**src/rtl/barrett_reduce.sv**
```systemverilog
// rtl/barrett_reduce.sv - three-stage Barrett reduction of a 16-bit product modulo an 8-bit Q
//
// Ports:
//   clock, reset            single clock, asynchronous active-high reset
//   in_data/in_valid/in_ready     16-bit product stream in
//   out_data/out_valid/out_ready  8-bit residue stream out
//   busy                    any pipeline stage holds a valid item
//   out_err (BARRETT_RANGE_CHECK_EN only)  item was larger than (Q-1)^2
//
// Optional feature macro: BARRETT_RANGE_CHECK_EN

module barrett_reduce #(
    parameter int Q  = 251,
    parameter int MU = 261
) (
    input  logic        clock,
    input  logic        reset,
    input  logic [15:0] in_data,
    input  logic        in_valid,
    output logic        in_ready,
    output logic [7:0]  out_data,
    output logic        out_valid,
    input  logic        out_ready,
`ifdef BARRETT_RANGE_CHECK_EN
    output logic        out_err,
`endif
    output logic        busy
);

    localparam logic [7:0] Q_C  = 8'(Q);
    localparam logic [8:0] MU_C = 9'(MU);

    logic        v1, v2, v3;
    logic [24:0] t1;
    logic [9:0]  c1;
    logic [9:0]  r2;
    logic [7:0]  d3;
    logic        advance;

    // Single stall signal for the whole pipe: it moves only when the last
    // stage is empty or being drained this cycle.
    assign advance  = ~v3 | out_ready;
    assign in_ready = advance;

    // Stage 1: estimate product. Only the low 10 bits of the input are kept,
    // since the remainder is known to fit in 10 bits and the subtraction is
    // therefore exact modulo 2^10.
    logic [24:0] t_next;
    assign t_next = {9'b0, in_data} * {16'b0, MU_C};

    // Stage 2: quotient estimate and raw remainder (always below 3Q).
    logic [8:0] qhat;
    logic [9:0] qq;
    logic [9:0] r_next;
    assign qhat   = t1[24:16];
    assign qq     = {1'b0, qhat} * {2'b0, Q_C};
    assign r_next = c1 - qq;

    logic unused_t_lo;
    assign unused_t_lo = &{1'b0, t1[15:0]};

    // Stage 3: up to two conditional subtractions bring r into [0, Q).
    logic [9:0] r_a;
    logic [9:0] r_b;
    assign r_a = (r2  >= {2'b0, Q_C}) ? r2  - {2'b0, Q_C} : r2;
    assign r_b = (r_a >= {2'b0, Q_C}) ? r_a - {2'b0, Q_C} : r_a;

    always_ff @(posedge clock or posedge reset) begin
        if (reset) begin
            v1 <= 1'b0;
            v2 <= 1'b0;
            v3 <= 1'b0;
            t1 <= '0;
            c1 <= '0;
            r2 <= '0;
            d3 <= '0;
        end else if (advance) begin
            v1 <= in_valid & in_ready;
            v2 <= v1;
            v3 <= v2;
            t1 <= t_next;
            c1 <= in_data[9:0];
            r2 <= r_next;
            d3 <= r_b[7:0];
        end
    end

`ifdef BARRETT_RANGE_CHECK_EN
    localparam logic [15:0] ERR_LIMIT = 16'((Q - 1) * (Q - 1));
    logic e1, e2, e3;

    always_ff @(posedge clock or posedge reset) begin
        if (reset) begin
            e1 <= 1'b0;
            e2 <= 1'b0;
            e3 <= 1'b0;
        end else if (advance) begin
            e1 <= in_data > ERR_LIMIT;
            e2 <= e1;
            e3 <= e2;
        end
    end

    assign out_err = e3;
`endif

    assign out_valid = v3;
    assign out_data  = d3;
    assign busy      = v1 | v2 | v3;

endmodule

```
**config.mk**
```make
export PLATFORM = ihp-sg13g2
export DESIGN_NAME = barrett_reduce
export DESIGN_NICKNAME = d
export VERILOG_FILES = /design/src/rtl/barrett_reduce.sv
export SDC_FILE = /design/constraint.sdc
export NUM_CORES = 1
export LEC_CHECK = 0
export ABC_AREA = 1
export BUFFER_PORTS_ARGS = -buffer_cell sg13g2_buf_4
export CORE_MARGIN = 20
export CORE_UTILIZATION = 65
export DETAILED_ROUTE_END_ITERATION = 10
export GPL_TIMING_DRIVEN = 0
export PLACE_DENSITY = 0.84
export SLEW_MARGIN = 30
export SYNTH_ARGS = -nofsm -noshare
export SYNTH_HDL_FRONTEND = slang
export SYNTH_SLANG_ARGS = --single-unit
```
**constraint.sdc**
```tcl
create_clock -name clock -period 3.5 [get_ports clock]
set_clock_uncertainty 0.1 [all_clocks]
set_input_delay 0.525 -clock clock [delete_from_list [all_inputs] [get_ports clock]]
set_output_delay 0.525 -clock clock [all_outputs]
set_load 0.02 [all_outputs]
```
==> flow_summary.yaml, run 1 <==
clock_tree:
  cts_tree: "done"
  root_buffer: "buf_4"
  post-cts-setup-buffer-count: 0
  htree_levels: 3
  clock-sinks: 40
  holdBufCountCts: 0
  insertion_delay_ns: 0.23
  cts_resized: 0
  cts_made_buffers: 9
  clk_pin_slew_ns: 0.04
  clockBufferDepth: 2
critical_path:
  required_ns: 3.50
  crit_path_start_kind: "flip-flop"
  critPathCaptureType: "flip-flop"
  critical_path_class: "flip-flop to flip-flop"
  ff2ff_setup_slack_ns: 1.01
  worstPathMaxFanout: 8
  worstSetupStartpoint: "t1[16]"
  critical_path_arrival_ns: 2.49
  r2r_start: "t1[16]"
  reg2reg_to: "r2[9]"
  reg2regPathDepth: 20
routing:
  num_vias: 4495
  detail_route.drc_violations: 0
  first_iter_violations: 243
  ant_nets: 0
  dr_wl_metal4_um: 717
  drtPass1Iterations: 4
  top_layer_used: "Metal5"
  wl_metal2_um: 8460
  detail_route.wirelength_um: 15000
  via_per_inst: 5.76
  metal3_wirelength_um: 5840
  wl_per_cell_um: 19.3
timing:
  setup_viol: 0
  hold_viol_final: 0
  finalCritPeriodShare_pct: 71.0
  relSlewSlack_pct: 90.0
  slew_violations: 0
  worst_pin_slew_ns: 0.251
  fmax_ghz: 0.402
  setup_slack_ns: 1.01
  fin_tns_setup_ns: 0
  finalCriticalPeriod_ns: 2.49
  rsz0062_at_grt: "false"
  drv_fanout: 0
die:
  die_w_um: 153
  fp-row-count: 29
  taps: 0
  dieArea_um2: 23500
  design.core.area_um2: 12400
  die_h_um: 153
  initial_utilization_pct: 67.4
  io_pins: 31
cells_and_area:
  final_net_count: 802
  final_cell_area_um2: 8870
  multiInputGateArea_um2: 5390
  drive_gt1_share_pct: 11.3
  synthToLayoutAreaGrowth_pct: 6.45
  seq_area_um2: 1960
  fin_cells: 780
  fillCellCount: 637
  n_antenna_cell: 0
grt:
  grt_pass1_vias: 4277
  grt_pass1_wl_um: 24700
  gr-total-overflow: 0
  grt_max_degree: 9
  antenna_found_initial: 0
  track_usage_pct: 8.79
synthesis:
  ys_ff_latch: 40
  yosys_warnings: 1
  synthCells: 735
  synth_area_leaders: "dfrbpq_1, nand2_1, xnor2_1"
  synth_top_area_share_pct: 23.5
  yosysSeqAreaShare_pct: 23.5
  synth_cell_types: 30
  synth_common_cells: "nand2_1, inv_1, xnor2_1, nor2_1, a21oi_1"
  syn_nets: 755
  yosysTopAreaCell: "dfrbpq_1"
  synth_most_common_cell: "nand2_1"
  syn-cell-area_um2: 8330
  syn_area_per_cell_um2: 11.3
  synth-main-ff-cell: "dfrbpq_1"
outcome:
  status: "completed"
worst_hold_path:
  holdPathEnd: "r2[8]"
  hold_depth: 2
  hp-start: "r2[8]"
  hold_path.class: "flip-flop to flip-flop"
placement:
  io_buffers: 20
  dp.cells: 771
  pre_cts_ws_ns: 1.04
  hpwlAfterDp_um: 12800
  placed_area_um2: 8740
  gp_congestion: 0.507
job:
  max-cap-violations: 0
final cells by class:
cell class,instances,area share [%]
multi-input cells,572,60.8
flip-flops and latches,40,22.1
inverters,97,6.06
plain buffers,26,5.01
repair buffers,36,4.58
clock buffers,9,1.47
worst max-delay path by stage:
stage / depth (start not counted) / slack, ns / to
after global placement: 21 / 1.10 / t1[20]
final: 20 / 1.01 / r2[9]
after global routing: 18 / 0.82 / r2[8]
after CTS: 20 / 1.04 / r2[9]
after floorplan: 23 / 1.34 / t1[23]
after detailed placement: 22 / 1.04 / t1[19]
state kept, by name, summed over array words and instances (netlist names):
name	count
v2	1
r2	10
out_valid	1
t1	11
v1	1
c1	8
out_data	8
cell families after synthesis:
family / synth area share [%]
AND/OR/NAND/NOR: 38.9
buffers and inverters: 11.8
flip-flops: 23.5
AO/OA/AOI/OAI: 10.1
XOR/XNOR: 15.7
critical path: stages, from the launching register on:
cell,delay [ns]
dfrbpq_1,0.22
buf_16,0.09
buf_1,0.18
xnor2_1,0.27
xnor2_1,0.20
nand2_2,0.10
nand3_1,0.08
nand2_2,0.07
nand2_2,0.04
nand2_1,0.08
a21oi_1,0.13
inv_1,0.07
xnor2_1,0.13
xnor2_1,0.14
nor2_1,0.12
nor2_2,0.05
nand2_2,0.05
nand2_2,0.04
nand2b_2,0.03
nand3_1,0.11
nand2_1,0.05
layer usage:
metal   GRT usage, %  vias up
Metal5             0        -
Metal4         0.195        2
Metal3          12.4      144
Metal2          24.1     1940
Metal1             -     2409
cell usage in the layout, fill, tap and decap left out, drive strengths merged:
cell    synthesis  final
a21o            1      1
a22oi           2      2
and2            4      4
a21oi          63     63
dfrbpq         40     40
nor4            1      1
buf            26     71
nand3          61     61
xor2           14     14
nor2           73     73
nand2         182    182
or2             2      2
o21ai          26     26
nor2b          23     23
and3            1      1
nand2b         27     27
nor3            9      9
nand3b          4      4
xnor2          76     76
inv            97     97
nand4           3      3
stage by stage:
step / utilization [%] / hold slack, ns
floorplan: - / 0.168
CTS: 71.7 / 0.202
global route: 71.7 / 0.216
finish: 71.7 / 0.201
detailed placement: 70.7 / 0.191
global placement: 69.7 / 0.181
Power of run 1 is left out: the tool's default activity adds up to more than one toggle a clock period on the data nets, which glitch-free logic cannot reach.
==> inputs of run 2 (changes only) <==
CORE_UTILIZATION = 57   (was 65)
PLACE_DENSITY = 0.78   (was 0.84)
clock period = 2.1 ns   (was 3.5 ns; I/O delays follow)
==> flow_summary.yaml, run 2 (synthesis gave the netlist of run 1 again) <==
critical_path:
  reg2regPathDepth: 19
  required_ns: 2.11
  slowest_delay_ns: 0.21
  ff2ff_setup_slack_ns: -0.03
  path_cells: "buf_16 > nor2_2 > nand2b_2 > xnor2_1 > xnor2_1 > buf_1 > buf_1 > buf_1 > buf_1 > buf_1 > buf_1 > buf_1 > a21oi_1 > xnor2_1 > xnor2_1 > xnor2_1 > nand2b_2 > nand3_1 > nand2_1"
  crit_path_start_kind: "flip-flop"
  worstPathMaxFanout: 7
  path_delay_family: "XOR/XNOR gates"
  crit_end: "r2[9]"
  critical_path_class: "flip-flop to flip-flop"
  worstSetupStartpoint: "t1[17]"
  path_depth: 19
  critical_path_arrival_ns: 2.14
  cpMostUsedCell: "buf_1"
  r2r_start: "t1[17]"
  reg2reg_to: "r2[9]"
  crit_buf_inv: 8
  cp_slowest_cell: "dfrbpq_2"
  critPathCaptureType: "flip-flop"
timing:
  setup_viol: 1
  worst_pin_slew_ns: 0.241
  slew_violations: 0
  hold_viol_final: 0
  fin_hold_ws_ns: 0.167
  drv_fanout: 0
  setup_slack_ns: -0.0343
  rsz0062_at_grt: "true"
  fmax_ghz: 0.469
  finalCritPeriodShare_pct: 102
  finalCriticalPeriod_ns: 2.13
  relSlewSlack_pct: 90.4
clock_tree:
  insertion_delay_ns: 0.22
  clockBufferDepth: 2
  root_buffer: "buf_4"
  htree_levels: 3
  clk_pin_slew_ns: 0.04
  clock-sinks: 40
  cts_tree: "done"
  cts_made_buffers: 9
grt:
  grt_max_degree: 9
  grt_pass1_wl_um: 24600
  antenna_found_initial: 0
  gr-total-overflow: 0
  grt_pass1_vias: 4297
  track_usage_pct: 7.89
cells_and_area:
  layout_commonest_cell: "nand2_1"
  fin_cells: 831
  final_net_count: 853
  drive_gt1_share_pct: 17.9
  multiInputGateArea_um2: 5580
  synthToLayoutAreaGrowth_pct: 13.5
  mostFrequentLayoutCells: "nand2_1, inv_1, xnor2_1, buf_1, nor2_1"
  reg_top3: "t1 (11), r2 (10)"
  fillCellCount: 733
  seq_area_um2: 1970
  largest_reg_flops: 11
  largest_register: "t1"
  n_antenna_cell: 0
job:
  max-cap-violations: 0
routing:
  detail_route.wirelength_um: 15700
  drtPass1Iterations: 4
  num_vias: 4664
  detail_route.drc_violations: 0
  ant_nets: 0
  via_per_inst: 5.61
  wl_per_cell_um: 18.9
  first_iter_violations: 276
worst_hold_path:
  hold_path.class: "input port to flip-flop"
  hold_depth: 3
die:
  initial_utilization_pct: 59.0
  design.core.area_um2: 14100
  taps: 0
  die_h_um: 161
  dieArea_um2: 25900
  io_pins: 31
  die_w_um: 161
  fp-row-count: 31
placement:
  dp.cells: 770
  hpwlAfterDp_um: 12500
  gp_congestion: 0.493
  io_buffers: 20
outcome:
  status: "complete, but fails checks"
  failed_checks: "setup timing"
## run 2: changes by cell type in the layout (fill, tap and decap cells not counted), sizes merged
cell | previous run | this run
buf | 71 | 122
## run 2: worst min-delay path by stage
stage,endpoint,start
6_report,v1,in_valid
5_1_grt,v1,in_valid
4_1_cts,v1,in_valid
3_5_place_dp,r2[8],r2[8]
3_3_place_gp,v2,v2
2_1_floorplan,c1[3],c1[3]
## run 2: layout make-up
class                   instances  area share, %
plain buffers                  24           3.97
inverters                      97           5.80
repair buffers                 89           8.98
clock buffers                   9           1.38
flip-flops and latches         40           20.8
multi-input cells             572           59.1
## run 2: through the flow
step           setup WS, ns  setup TNS, ns  utilization [%]  instance area [um^2]
6_report            -0.0343        -0.0343             67.0                  9450
5_1_grt              -0.196         -0.602             67.0                  9450
4_1_cts             -0.0191        -0.0191             63.5                  8960
3_5_place_dp         -0.306          -2.28             61.8                  8730
3_3_place_gp         -0.112         -0.716             61.1                  8620
2_1_floorplan         0.151              0                -                  8330
## run 2: repair_timing
action,CTS,global route
setup buffers,10,44
hold endpoints to repair,0,0
resized for setup,6,58
pin swaps,8,52
hold buffers,0,0
setup endpoints to repair,5,17
## run 2: worst reg2reg max path, stage by stage, from the launching register on
cell and delay [ns]:
dfrbpq_2 0.21, buf_16 0.08, nor2_2 0.03, nand2b_2 0.13, xnor2_1 0.14, xnor2_1 0.14, buf_1 0.09, buf_1 0.06
buf_1 0.07, buf_1 0.06, buf_1 0.07, buf_1 0.06, buf_1 0.07, a21oi_1 0.08, xnor2_1 0.12, xnor2_1 0.13
xnor2_1 0.13, nand2b_2 0.12, nand3_1 0.08, nand2_1 0.05
## run 2: per-layer routing
metal | vias to the layer above | routed length (um) | track usage [%]
Metal3 | 121 | 6100 | 11.6
Metal4 | 0 | 649 | 0
Metal2 | 2027 | 8970 | 21.0
Metal1 | 2516 | - | -
Metal5 | - | 0 | 0
Power of run 2 is left out for the same reason.
